File: src/rtl/pc_jump_pkg.sv
// Shared constants and types for the program-counter jump controller.
package pc_jump_pkg;

    // Address and counter widths
    localparam int unsigned ADDR_W = 16;
    localparam int unsigned JMP_W  = 3;
    localparam int unsigned CNT_W  = 2;

    // Bit positions inside the jmp field {j1, j2, j3}
    localparam int unsigned JMP_LT_BIT = 2;
    localparam int unsigned JMP_EQ_BIT = 1;
    localparam int unsigned JMP_GT_BIT = 0;

    // Controller state encoding
    typedef enum logic {
        RUN   = 1'b0,
        FLUSH = 1'b1
    } state_t;

endpackage : pc_jump_pkg

File: src/rtl/pc_jump_cond.sv
// Combinational jump-condition evaluator driven by the ALU zero/sign flags.
module pc_jump_cond
    import pc_jump_pkg::*;
(
    input  logic             zr,
    input  logic             ng,
    input  logic [JMP_W-1:0] jmp,
    output logic             cond
);

    logic is_lt;
    logic is_eq;
    logic is_gt;

    // Classify the ALU result; zr dominates so zr=1,ng=1 behaves as "equal"
    always_comb begin
        is_eq = zr;
        is_lt = ng & ~zr;
        is_gt = ~ng & ~zr;
    end

    // Jump if any requested relation holds
    always_comb begin
        cond = (jmp[JMP_LT_BIT] & is_lt)
             | (jmp[JMP_EQ_BIT] & is_eq)
             | (jmp[JMP_GT_BIT] & is_gt);
    end

endmodule : pc_jump_cond

File: src/rtl/pc_jump_ctrl.sv
// Program counter with conditional jump and a fixed-length squash window.
module pc_jump_ctrl
    import pc_jump_pkg::*;
#(
    parameter logic [ADDR_W-1:0] RESET_VEC    = 16'h0000,
    parameter int unsigned       FLUSH_CYCLES = 1
) (
    input  logic              clk,
    input  logic              rst_n,
    input  logic              zr,
    input  logic              ng,
    input  logic [JMP_W-1:0]  jmp,
    input  logic [ADDR_W-1:0] target,
    input  logic              flag_valid,
    input  logic              stall,
    output logic [ADDR_W-1:0] pc,
    output logic              taken,
    output logic              flush,
    output logic              busy
);

    // Counter load value: the flush window ends when the counter reads zero
    localparam logic [CNT_W-1:0] FLUSH_LAST = CNT_W'(FLUSH_CYCLES - 1);

    state_t            state;
    state_t            state_nxt;
    logic [CNT_W-1:0]  cnt;
    logic [CNT_W-1:0]  cnt_nxt;
    logic [ADDR_W-1:0] pc_nxt;
    logic              taken_nxt;
    logic              cond;

    pc_jump_cond u_cond (
        .zr   (zr),
        .ng   (ng),
        .jmp  (jmp),
        .cond (cond)
    );

    // State, counter, pc and taken registers with synchronous reset
    always_ff @(posedge clk) begin
        if (!rst_n) begin
            state <= RUN;
            cnt   <= '0;
            pc    <= RESET_VEC;
            taken <= 1'b0;
        end else begin
            state <= state_nxt;
            cnt   <= cnt_nxt;
            pc    <= pc_nxt;
            taken <= taken_nxt;
        end
    end

    // Next-state logic: stall freezes everything except taken, which drops
    always_comb begin
        state_nxt = state;
        cnt_nxt   = cnt;
        pc_nxt    = pc;
        taken_nxt = 1'b0;
        if (!stall) begin
            case (state)
                RUN: begin
                    if (flag_valid && cond) begin
                        pc_nxt    = target;
                        state_nxt = FLUSH;
                        cnt_nxt   = FLUSH_LAST;
                        taken_nxt = 1'b1;
                    end else begin
                        pc_nxt = pc + ADDR_W'(1);
                    end
                end
                FLUSH: begin
                    if (cnt == '0) begin
                        state_nxt = RUN;
                    end else begin
                        cnt_nxt = cnt - CNT_W'(1);
                    end
                end
                default: begin
                    state_nxt = RUN;
                    cnt_nxt   = '0;
                end
            endcase
        end
    end

    // Squash indicators decode the registered state only
    always_comb begin
        flush = (state == FLUSH);
        busy  = (state == FLUSH);
    end

endmodule : pc_jump_ctrl
File: config.mk
export PLATFORM = ihp-sg13g2
export DESIGN_NAME = pc_jump_ctrl
export DESIGN_NICKNAME = d
export VERILOG_FILES = /design/src/rtl/pc_jump_pkg.sv /design/src/rtl/pc_jump_cond.sv /design/src/rtl/pc_jump_ctrl.sv
export SDC_FILE = /design/constraint.sdc
export NUM_CORES = 1
export LEC_CHECK = 0
export ABC_CLOCK_PERIOD_IN_PS = 1400
export BUFFER_PORTS_ARGS = -buffer_cell sg13g2_buf_1
export CORE_MARGIN = 20
export CORE_UTILIZATION = 53
export DETAILED_ROUTE_END_ITERATION = 10
export GPL_TIMING_DRIVEN = 0
export PLACE_DENSITY = 0.89
export SYNTH_ARGS = -nofsm -noshare
export SYNTH_HDL_FRONTEND = slang
export SYNTH_SLANG_ARGS = --single-unit
File: constraint.sdc
create_clock -name clk -period 1.4 [get_ports clk]
set_input_delay 0.07 -clock clk [delete_from_list [all_inputs] [get_ports clk]]
set_output_delay 0.07 -clock clk [all_outputs]
set_load 0.03 [all_outputs]
* Yosys cells after proc, flatten, opt, wreduce, memory -nomap -nowiden
Cells that the tools add are included. W data, S select, Z words.
Operators by class: bitwise operators 12, shifts and indexed selects 0, muxes and demuxes 7, eq/ne operators 2, order comparisons 0, $add $sub $neg 2, reductions and logical operators 5, multiply operators 0, div/mod/pow operators 0
Operator list (number):
- $add A16 B1 Y16 const B | 1
- $mux W16 | 1
- $and A1 B1 Y1 | 5
- $not A1 Y1 | 5
- $mux W2 | 2
- $ne A2 B2 Y1 const B | 2
- $pmux W2 S2 | 1
- $reduce_and A3 Y1 | 1
- $reduce_or A3 Y1 | 1
- $logic_not A2 Y1 | 1
- $mux W1 | 2
- $or A1 B1 Y1 | 2
- $pmux W1 S2 | 1
- $reduce_and A2 Y1 | 1
- $sub A2 B1 Y2 const B | 1
- $logic_and A1 B1 Y1 | 1
Word-level totals: register bits after elaboration 20, output and inout bits 19, memory bits (read-only) 0, memories kept 0, word-level logic and storage cells 32, memory bits (writable) 0, latch bits 0

* Depth between registers and ports, before layout
Gate-level depths: netlist (run 1).
depth after elaboration 8, gate-level depth with buffers 6, gate-level depth less buffers 5

* Cells and area by module
Synthesis (run 1) repeated with hierarchy kept, for this count alone.
Second synthesis, totals: cells, all modules 163, area total of the unflattened synthesis 2420.0 um2
Modules (own cells, without submodules):
- pc_jump_ctrl | area each 2383.7 um2, instances 1, cells an instance 161
- pc_jump_cond | area each 36.3 um2, instances 1, cells an instance 2

* Least setup slack after synthesis (run 1)
No wires, ideal clock.
path type register -> register, start point register pc[0], end point register pc[15], buffers on the path 0, arrival 0.993 ns, period minus slack after synthesis 1.118 ns, stages on the path, launching flop included 6, setup slack 0.282 ns, cells stage by stage dfrbpq_1 -> nand4_1 -> nor4_1 -> nand3_1 -> mux2_1 -> a21oi_2
Between the ends: word-level cells in the longest chain between the ends 2
Ends and longest elaborated chain:
- from (decl) | line pc_jump_ctrl.sv:16 | output logic [ADDR_W-1:0] pc,
- from (signal assigned) | line pc_jump_ctrl.sv:50 | pc <= pc_nxt;
- $add A16 B1 Y16 | line pc_jump_ctrl.sv:70 | pc_nxt = pc + ADDR_W'(1);
- $mux W16 | line pc_jump_ctrl.sv:64 | if (flag_valid && cond) begin
Every way passes these cells. A chain may end at the register's enable or synchronous reset.

* Worst setup path after layout (run 1)
start point register pc[0], end point register pc[10]
Same word-level chain as after synthesis.

==> impl_metrics.env, run 1 <==
export IMPL_crit_chain="buf_2 > and4_1 > buf_2 > buf_2 > nand4_1 > nor2_1 > mux2_1 > a21o_1"
export IMPL_synth_seq_cells=20
export IMPL_grt_usage_pct=7.44
export IMPL_swShare_pct=21.9
export IMPL_gr_total_overflow=0
export IMPL_ir_drop_mv=2.90
export IMPL_hold_class="primary input to register"
export IMPL_num_rows=17
export IMPL_p_per_area_nw_per_um2=385
export IMPL_comb_power_share_pct=16.6
export IMPL_drv_fanout=0
export IMPL_route_detailed_drc=0
export IMPL_dr_pass1_iters=4
export IMPL_p_leak_nw=90.7
export IMPL_initialDrtViolationCount=134
export IMPL_synth_warnings=1
export IMPL_avgViaCountPerCell=6.00
export IMPL_cts_sinks=20
export IMPL_dieArea_sq_um=12000
export IMPL_status="finished, final reports clean"
export IMPL_io_pin_count=44
export IMPL_clkPwrFrac_pct=15.7
export IMPL_hold_viol_final=0
export IMPL_area_growth_pct=22.9
export IMPL_syn_area_sq_um=2560
export IMPL_cts_path_max_buffers=2
export IMPL_fin_nets=289
export IMPL_critical_path_peak_fanout=8
export IMPL_insertion_delay_ns=0.19
export IMPL_p_int_mw=0.946
export IMPL_slowest_delay_ns=0.21
export IMPL_n_tap_cell=0
export IMPL_r2r_slack_ns=0.12
export IMPL_fin_worst_skew_ns=0.00652
export IMPL_ys_seq_area_share_pct=38.3
export IMPL_min_delay_start="target[0]"
export IMPL_seqPwrFrac_pct=67.7
export IMPL_final_max_slew_viol_count=0
export IMPL_wl_per_cell_um=23.5
export IMPL_hpwl_mm=5.03
export IMPL_cts_tree="built"
export IMPL_grt_first_pass_wirelength_mm=9.97
export IMPL_synth_commonest_cells="23 x o21ai_1, 22 x a21oi_1, 20 x dfrbpq_1, 14 x nor2_1"
export IMPL_reg2reg_depth=8
export IMPL_synth_area_leaders="dfrbpq_1 38%, o21ai_1 8.2%, a21oi_1 7.8%"
export IMPL_yosysTopAreaCellShare_pct=38.3
export IMPL_setup_violations=0
export IMPL_postCtsHoldBufs=0
export IMPL_yosysTopAreaCell="dfrbpq_1"
export IMPL_power_mw=1.21
export IMPL_cts_clk_slew_worst_paths_ns=0.06
export IMPL_dieHeight_um=110
export IMPL_start_util_pct=57.6
export IMPL_worstPathArrival_ns=1.35
export IMPL_yosysMostFrequentCell="o21ai_1"
export IMPL_fin_crit_ns=1.28
export IMPL_end_kind="register"
export IMPL_max_freq_mhz=784
export IMPL_p_switching_mw=0.266
export IMPL_fin_crit_sh_pct=91.2
export IMPL_antennaDiodeCount=0
export IMPL_holdPathStages=3
export IMPL_cp_common_cell="buf_2"
export IMPL_netlist_instances=183
export IMPL_r2r_end="pc[10]"
export IMPL_port_buffers=42
export IMPL_synth_distinct_cells=29
export IMPL_via_count=1571
export IMPL_syn_avg_cell_area_sq_um=14.0
export IMPL_wl_mm=6.17
export IMPL_worst_ep_required_time_ns=1.47
export IMPL_setup_tns_ns=0
export IMPL_cap_violations=0
export IMPL_cp_slowest_cell="dfrbpq_1"
export IMPL_h_tree_depth=2
export IMPL_dieWidth_um=110
export IMPL_r2r_start="pc[0]"
export IMPL_holdPathEnd="pc[0]"
export IMPL_tightest_slew_ns=0.252
export IMPL_core_area_sq_um=4440
export IMPL_numCtsBuffers=5
export IMPL_rsz0062_at_grt="no"
export IMPL_setup_worst_path_start_class="register"
export IMPL_clockRootBuffer="buf_2"
export IMPL_ant_nets=0
export IMPL_synth_top_flop_cell="dfrbpq_1"
export IMPL_grt_pass1_vias=1595
export IMPL_relSlewSlack_pct=89.9
export IMPL_worst_setup_path_type="register to register"
export IMPL_antenna_found_initial=0
export IMPL_drive_above_1_share_pct=6.49
export IMPL_gp_congestion=0.509
export IMPL_grt_max_degree=9
-- area by class of cell --
| cell class | instances | area [sq um] |
|---|---|---|
| buffer | 12 | 118 |
| clock buffer | 5 | 45.4 |
| fill | 241 | 1300 |
| inverter | 7 | 38.1 |
| timing repair buffer | 55 | 403 |
| sequential | 20 | 980 |
| tie | 20 | 145 |
| multi-input combinational | 143 | 1420 |
-- repair_timing --
item | 4_1_cts | 5_1_grt
setup buffers | 0 | 0
setup endpoints to repair | 0 | 8
resized for setup | 0 | 2
-- registers in the layout, indices dropped and copies added, names as in the netlist --
signal and cells:
taken 1, cnt 2, pc 16, busy 1
-- routing by layer --
metal   track usage (%)  wire [um]  share of wire (%)
Metal5                0         15               0.24
Metal4            0.159        337                5.5
Metal2             19.3       3170                 51
Metal3             11.4       2650                 43
-- how the worst max path moves through the flow --
stage	to	from	slack [ns]
after floorplan	pc[15]	pc[0]	0.28
after global placement	pc[11]	busy	0.26
after detailed placement	pc[10]	pc[0]	0.03
after CTS	pc[10]	pc[0]	0.004
after global routing	pc[13]	pc[0]	0.03
final	pc[10]	pc[0]	0.12
-- cell usage in the layout, fill, tap and decap left out, types with 6 or more instances in the layout --
cell	Yosys	routed
nand4_1	12	12
o21ai_1	23	23
and2_1	7	7
nand2_1	11	11
buf_2	4	11
a21oi_1	22	22
buf_1	6	59
inv_1	7	7
dfrbpq_1	20	20
mux2_1	7	7
nand3_1	12	12
a22oi_1	6	6
tiehi	1	20
nor2_1	14	14
-- power by group through the flow --
stage | clock network [mW] | logic [mW] | registers (mW)
6_report | 0.190 | 0.201 | 0.821
5_1_grt | 0.220 | 0.221 | 0.823
4_1_cts | 0.199 | 0.199 | 0.820
3_5_place_dp | 0 | 0.198 | 0.834
3_3_place_gp | 0 | 0.181 | 0.836
2_1_floorplan | 0 | 0.104 | 0.855
-- logic make-up after synthesis --
kind of cell / after synthesis / share of synthesized area [%]
AND/OR/NAND/NOR: 77 / 27.4
AO/OA/AOI/OAI: 58 / 22.2
other: 1 / 0.284
buffers and inverters: 19 / 6.10
flip-flops: 20 / 38.3
multiplexers: 8 / 5.74
-- stage by stage --
step,instances,utilization [%],instance area (sq um),setup slack [ns],hold WS [ns]
after floorplan,202,-,2700,0.282,0.168
after global placement,244,67.6,3000,0.258,0.264
after detailed placement,257,69.7,3100,0.0314,0.273
after CTS,262,70.8,3140,0.00365,0.0556
after global routing,262,70.8,3150,0.0343,0.0503
final,262,70.8,3150,0.124,0.0626
-- worst max-delay path, delay by kind of cell, from the launching register on --
family / cells / cell delay, ns
multiplexers: 1 / 0.10
flip-flops: 1 / 0.21
AO/OA/AOI/OAI: 1 / 0.10
AND/OR/NAND/NOR: 3 / 0.39
buffers and inverters: 3 / 0.35
No activity file was read; power rests on OpenSTA's default activity.
==> inputs of run 2 (changes only) <==
--- a/config.mk
+++ b/config.mk
@@ -7,11 +7,15 @@
 export LEC_CHECK = 0
 export ABC_CLOCK_PERIOD_IN_PS = 1400
 export BUFFER_PORTS_ARGS = -buffer_cell sg13g2_buf_1
+export CELL_PAD_IN_SITES_DETAIL_PLACEMENT = 1
+export CELL_PAD_IN_SITES_GLOBAL_PLACEMENT = 1
+export CORE_ASPECT_RATIO = 1.5
 export CORE_MARGIN = 20
-export CORE_UTILIZATION = 53
+export CORE_UTILIZATION = 40
 export DETAILED_ROUTE_END_ITERATION = 10
 export GPL_TIMING_DRIVEN = 0
-export PLACE_DENSITY = 0.89
+export MAX_ROUTING_LAYER = Metal4
+export PLACE_DENSITY = 0.88
 export SYNTH_ARGS = -nofsm -noshare
 export SYNTH_HDL_FRONTEND = slang
 export SYNTH_SLANG_ARGS = --single-unit
==> impl_metrics.env, run 2 (synthesized netlist as in run 1, its figures left out) <==
export IMPL_cts_sinks=20
export IMPL_final_common_cell="buf_1"
export IMPL_rsz0062_at_grt="no"
export IMPL_hpwl_mm=5.44
export IMPL_area_growth_pct=23.9
export IMPL_utilization_pct=51.8
export IMPL_comb_power_share_pct=15.4
export IMPL_grt_first_pass_wirelength_mm=10.4
export IMPL_core_area_sq_um=6120
export IMPL_hold_viol_final=0
export IMPL_initialDrtViolationCount=116
export IMPL_cts_tree="built"
export IMPL_fin_crit_sh_pct=91.4
export IMPL_clkPwrFrac_pct=20.8
export IMPL_seqPwrFrac_pct=63.8
export IMPL_via_count=1581
export IMPL_cts_path_max_buffers=2
export IMPL_dieWidth_um=105
export IMPL_h_tree_depth=2
export IMPL_gr_total_overflow=0
export IMPL_gp_congestion=0.591
export IMPL_wl_mm=6.73
export IMPL_grt_pass1_vias=1513
export IMPL_worst_setup_path_type="register to register"
export IMPL_relSlewSlack_pct=89.7
export IMPL_setup_tns_ns=0
export IMPL_reg2reg_depth=8
export IMPL_wl_per_cell_um=25.7
export IMPL_status="finished, final reports clean"
export IMPL_p_int_mw=1.01
export IMPL_dieHeight_um=138
export IMPL_drive_above_1_share_pct=6.11
export IMPL_fin_worst_skew_ns=0.00274
export IMPL_drv_fanout=0
export IMPL_dieArea_sq_um=14500
export IMPL_swShare_pct=22.0
export IMPL_max_freq_mhz=782
export IMPL_route_detailed_drc=0
export IMPL_largest_reg_flops=16
export IMPL_critical_path_peak_fanout=8
export IMPL_setup_worst_path_start_class="register"
export IMPL_p_per_area_nw_per_um2=408
export IMPL_num_rows=25
export IMPL_cts_setup_buffers=0
export IMPL_final_cell_mix="60 x buf_1, 23 x o21ai_1, 22 x a21oi_1"
export IMPL_cts_clk_slew_worst_paths_ns=0.04
export IMPL_start_util_pct=41.8
export IMPL_p_switching_mw=0.285
export IMPL_end_kind="register"
export IMPL_setup_violations=0
export IMPL_insertion_delay_ns=0.19
export IMPL_tightest_slew_ns=0.259
export IMPL_fin_crit_ns=1.28
export IMPL_largest_register="pc"
export IMPL_antenna_found_initial=0
export IMPL_hold_slack_ns=0.0840
export IMPL_worstPathArrival_ns=1.36
export IMPL_ir_drop_mv=3.63
export IMPL_grt_usage_pct=9.18
export IMPL_port_buffers=42
export IMPL_worst_ep_required_time_ns=1.48
export IMPL_largestRegisters="pc: 16 flops, cnt: 2 flops"
export IMPL_io_pin_count=44
export IMPL_nFillCells=475
export IMPL_ant_nets=0
export IMPL_layout_setup_ws_ns=0.121
export IMPL_fin_nets=289
export IMPL_cap_violations=0
export IMPL_grt_max_degree=9
export IMPL_dr_pass1_iters=4
export IMPL_p_leak_nw=166
export IMPL_hold_class="primary input to register"
export IMPL_final_max_slew_viol_count=0
export IMPL_n_tap_cell=0
export IMPL_numCtsBuffers=5
export IMPL_clockRootBuffer="buf_4"
export IMPL_cts_resized_gates=0
export IMPL_holdPathStages=3
export IMPL_postCtsHoldBufs=0
export IMPL_pre_cts_ws_ns=0.0744
export IMPL_antennaDiodeCount=0
export IMPL_avgViaCountPerCell=6.03
-- run 2: changes by cell type in the layout (fill, tap and decap cells not counted) --
cell	change
buf_2	-6
buf_4	+5
buf_1	+1
-- run 2: worst paths after layout --
kind | startpoint | endpoint | slack [ns]
setup / recovery | pc[0] | pc[10] | 0.12
hold / removal | target[2] | pc[2] | 0.08
setup reg to reg | pc[0] | pc[10] | 0.12
hold reg to reg | cnt[1] | cnt[1] | 0.30
-- run 2: area by class of cell --
cell class | count | area (sq um) | area share [%]
multi-input combinational | 143 | 1420 | 44.7
timing repair buffer | 55 | 401 | 12.6
buffer | 12 | 118 | 3.72
sequential | 20 | 980 | 30.9
tie | 20 | 145 | 4.58
clock buffer | 5 | 72.6 | 2.29
inverter | 7 | 38.1 | 1.20
-- run 2: power by group through the flow --
stage | combinational [mW] | clock (mW) | sequential, mW
5_1_grt | 0.220 | 0.297 | 0.828
2_1_floorplan | 0.104 | 0 | 0.855
3_3_place_gp | 0.184 | 0 | 0.837
6_report | 0.200 | 0.269 | 0.826
4_1_cts | 0.201 | 0.278 | 0.825
3_5_place_dp | 0.200 | 0 | 0.835
-- run 2: routing by layer --
metal	track usage [%]	routed length [um]
Metal5	-	0
Metal4	0	301
Metal3	8.43	2560
Metal2	19.3	3860
-- run 2: worst max-delay path: stages, from the launching register on --
cell and delay (ns):
dfrbpq_1 0.19, buf_1 0.15, and4_1 0.17, buf_2 0.08
buf_2 0.12, nand4_1 0.17, nor2_1 0.08, mux2_1 0.11
a21o_1 0.10
-- run 2: through the flow --
step                area (sq um)  std cells  total power [mW]
finish                      3170        262              1.29
global route                3170        262              1.34
CTS                         3170        262              1.30
detailed placement          3100        257              1.04
global placement            3000        244              1.02
floorplan                   2700        202             0.959
==> inputs of run 3 (changes only) <==
--- a/config.mk
+++ b/config.mk
@@ -7,7 +7,7 @@
 export LEC_CHECK = 0
 export ABC_CLOCK_PERIOD_IN_PS = 1400
 export BUFFER_PORTS_ARGS = -buffer_cell sg13g2_buf_1
-export CELL_PAD_IN_SITES_DETAIL_PLACEMENT = 1
+export CELL_PAD_IN_SITES_DETAIL_PLACEMENT = 0
 export CELL_PAD_IN_SITES_GLOBAL_PLACEMENT = 1
 export CORE_ASPECT_RATIO = 1.5
 export CORE_MARGIN = 20
==> impl_metrics.env, run 3 (synthesized netlist as in run 1, its figures left out) <==
export IMPL_route_detailed_drc=0
export IMPL_postCtsHoldBufs=0
export IMPL_status="finished, final reports clean"
export IMPL_area_growth_pct=24.0
export IMPL_fin_crit_sh_pct=90.6
export IMPL_ant_nets=0
export IMPL_largestRegisters="pc: 16 flops, cnt: 2 flops"
export IMPL_cts_path_max_buffers=2
export IMPL_p_leak_nw=185
export IMPL_nFillCells=421
export IMPL_largest_reg_flops=16
export IMPL_timing_critical_path_buf_inv=3
export IMPL_max_freq_mhz=788
export IMPL_layout_setup_ws_ns=0.131
export IMPL_cts_setup_buffers=0
export IMPL_crit_family="simple AND/OR/NAND/NOR gates"
export IMPL_final_max_slew_viol_count=0
export IMPL_gp_congestion=0.591
export IMPL_wl_mm=6.31
export IMPL_seqCellArea_sq_um=980
export IMPL_grt_usage_pct=8.55
export IMPL_p_per_area_nw_per_um2=405
export IMPL_hold_class="primary input to register"
export IMPL_dieWidth_um=105
export IMPL_numCtsBuffers=5
export IMPL_cts_tree="built"
export IMPL_tightest_slew_ns=0.247
export IMPL_fin_crit_ns=1.27
export IMPL_cts_resized_gates=0
export IMPL_cp_common_cell="buf_2"
export IMPL_grt_pass1_vias=1478
export IMPL_avgViaCountPerCell=5.86
export IMPL_n_tap_cell=0
export IMPL_wl_per_cell_um=24.1
export IMPL_antenna_found_initial=0
export IMPL_final_area_sq_um=3170
export IMPL_clockRootBuffer="buf_4"
export IMPL_hpwl_mm=5.03
export IMPL_grt_first_pass_wirelength_mm=9.71
export IMPL_fin_worst_skew_ns=0.00423
export IMPL_final_cell_mix="59 x buf_1, 23 x o21ai_1, 22 x a21oi_1"
export IMPL_rsz0062_at_grt="no"
export IMPL_hold_viol_final=0
export IMPL_gr_total_overflow=0
export IMPL_drive_above_1_share_pct=6.49
export IMPL_setup_tns_ns=0
export IMPL_start_util_pct=41.8
export IMPL_drv_fanout=0
export IMPL_core_area_sq_um=6120
export IMPL_fin_nets=289
export IMPL_h_tree_depth=2
export IMPL_setup_violations=0
export IMPL_insertion_delay_ns=0.19
export IMPL_port_buffers=42
export IMPL_setup_worst_path_start_class="register"
export IMPL_via_count=1535
export IMPL_cp_slowest_cell="dfrbpq_1"
export IMPL_multi_input_area_sq_um=1420
export IMPL_final_common_cell="buf_1"
export IMPL_crit_chain="buf_2 > and4_1 > buf_2 > buf_2 > nand4_1 > nor2_1 > mux2_1 > a21o_1"
export IMPL_instances_no_fill=262
export IMPL_num_rows=25
export IMPL_dp_cells=257
export IMPL_cts_sinks=20
export IMPL_dpl_cell_area_sq_um=3100
export IMPL_pre_cts_ws_ns=0.0485
export IMPL_dr_pass1_iters=4
export IMPL_ir_drop_mv=2.38
export IMPL_cts_clk_slew_worst_paths_ns=0.04
export IMPL_worstPathArrival_ns=1.34
export IMPL_grt_max_degree=9
export IMPL_dieHeight_um=138
export IMPL_critical_path_peak_fanout=8
export IMPL_slowest_delay_ns=0.20
export IMPL_io_pin_count=44
export IMPL_largest_register="pc"
export IMPL_worst_setup_path_type="register to register"
export IMPL_worst_ep_required_time_ns=1.47
export IMPL_relSlewSlack_pct=90.1
export IMPL_dieArea_sq_um=14500
export IMPL_power_mw=1.29
export IMPL_antennaDiodeCount=0
export IMPL_initialDrtViolationCount=176
export IMPL_cap_violations=0
export IMPL_end_kind="register"
run 3: metrics by stage:
stage / utilization [%] / hold slack, ns
after floorplan: - / 0.168
after global routing: 51.8 / 0.0753
after CTS: 51.8 / 0.0767
after global placement: 49.0 / 0.280
after detailed placement: 50.6 / 0.280
final: 51.8 / 0.0825
run 3: cell type report:
cell class / instances / share of cell area (%)
multi-input cells: 143 / 44.7
inverters: 7 / 1.20
plain buffers: 12 / 3.72
flip-flops and latches: 20 / 30.9
repair buffers: 55 / 12.7
clock buffers: 5 / 2.29
tie cells: 20 / 4.57
run 3: final timing paths:
path / from / end / cells after the start / slack, ns
worst min register to register: cnt[1] / cnt[1] / 2 / 0.30
worst max register to register: pc[0] / pc[10] / 8 / 0.13
worst max-delay path: pc[0] / pc[10] / 8 / 0.13
worst min-delay path: target[2] / pc[2] / 3 / 0.08
run 3: per-layer routing:
metal | track usage (%) | vias up | wire, um
Metal1 | - | 821 | -
Metal2 | 18.1 | 662 | 3610
Metal3 | 7.82 | 52 | 2380
Metal4 | 0 | 0 | 322
Metal5 | - | - | 0
run 3: worst register-to-register path, stage delays in order, from the launching register on:
cell,delay [ns]
dfrbpq_1,0.20
buf_2,0.12
and4_1,0.15
buf_2,0.09
buf_2,0.12
nand4_1,0.18
nor2_1,0.09
mux2_1,0.10
a21o_1,0.10
run 3: where the power goes:
part           internal, mW  switching, mW  total, mW
clock network         0.131          0.131      0.263
registers             0.805         0.0204      0.825
logic                0.0745          0.123      0.198
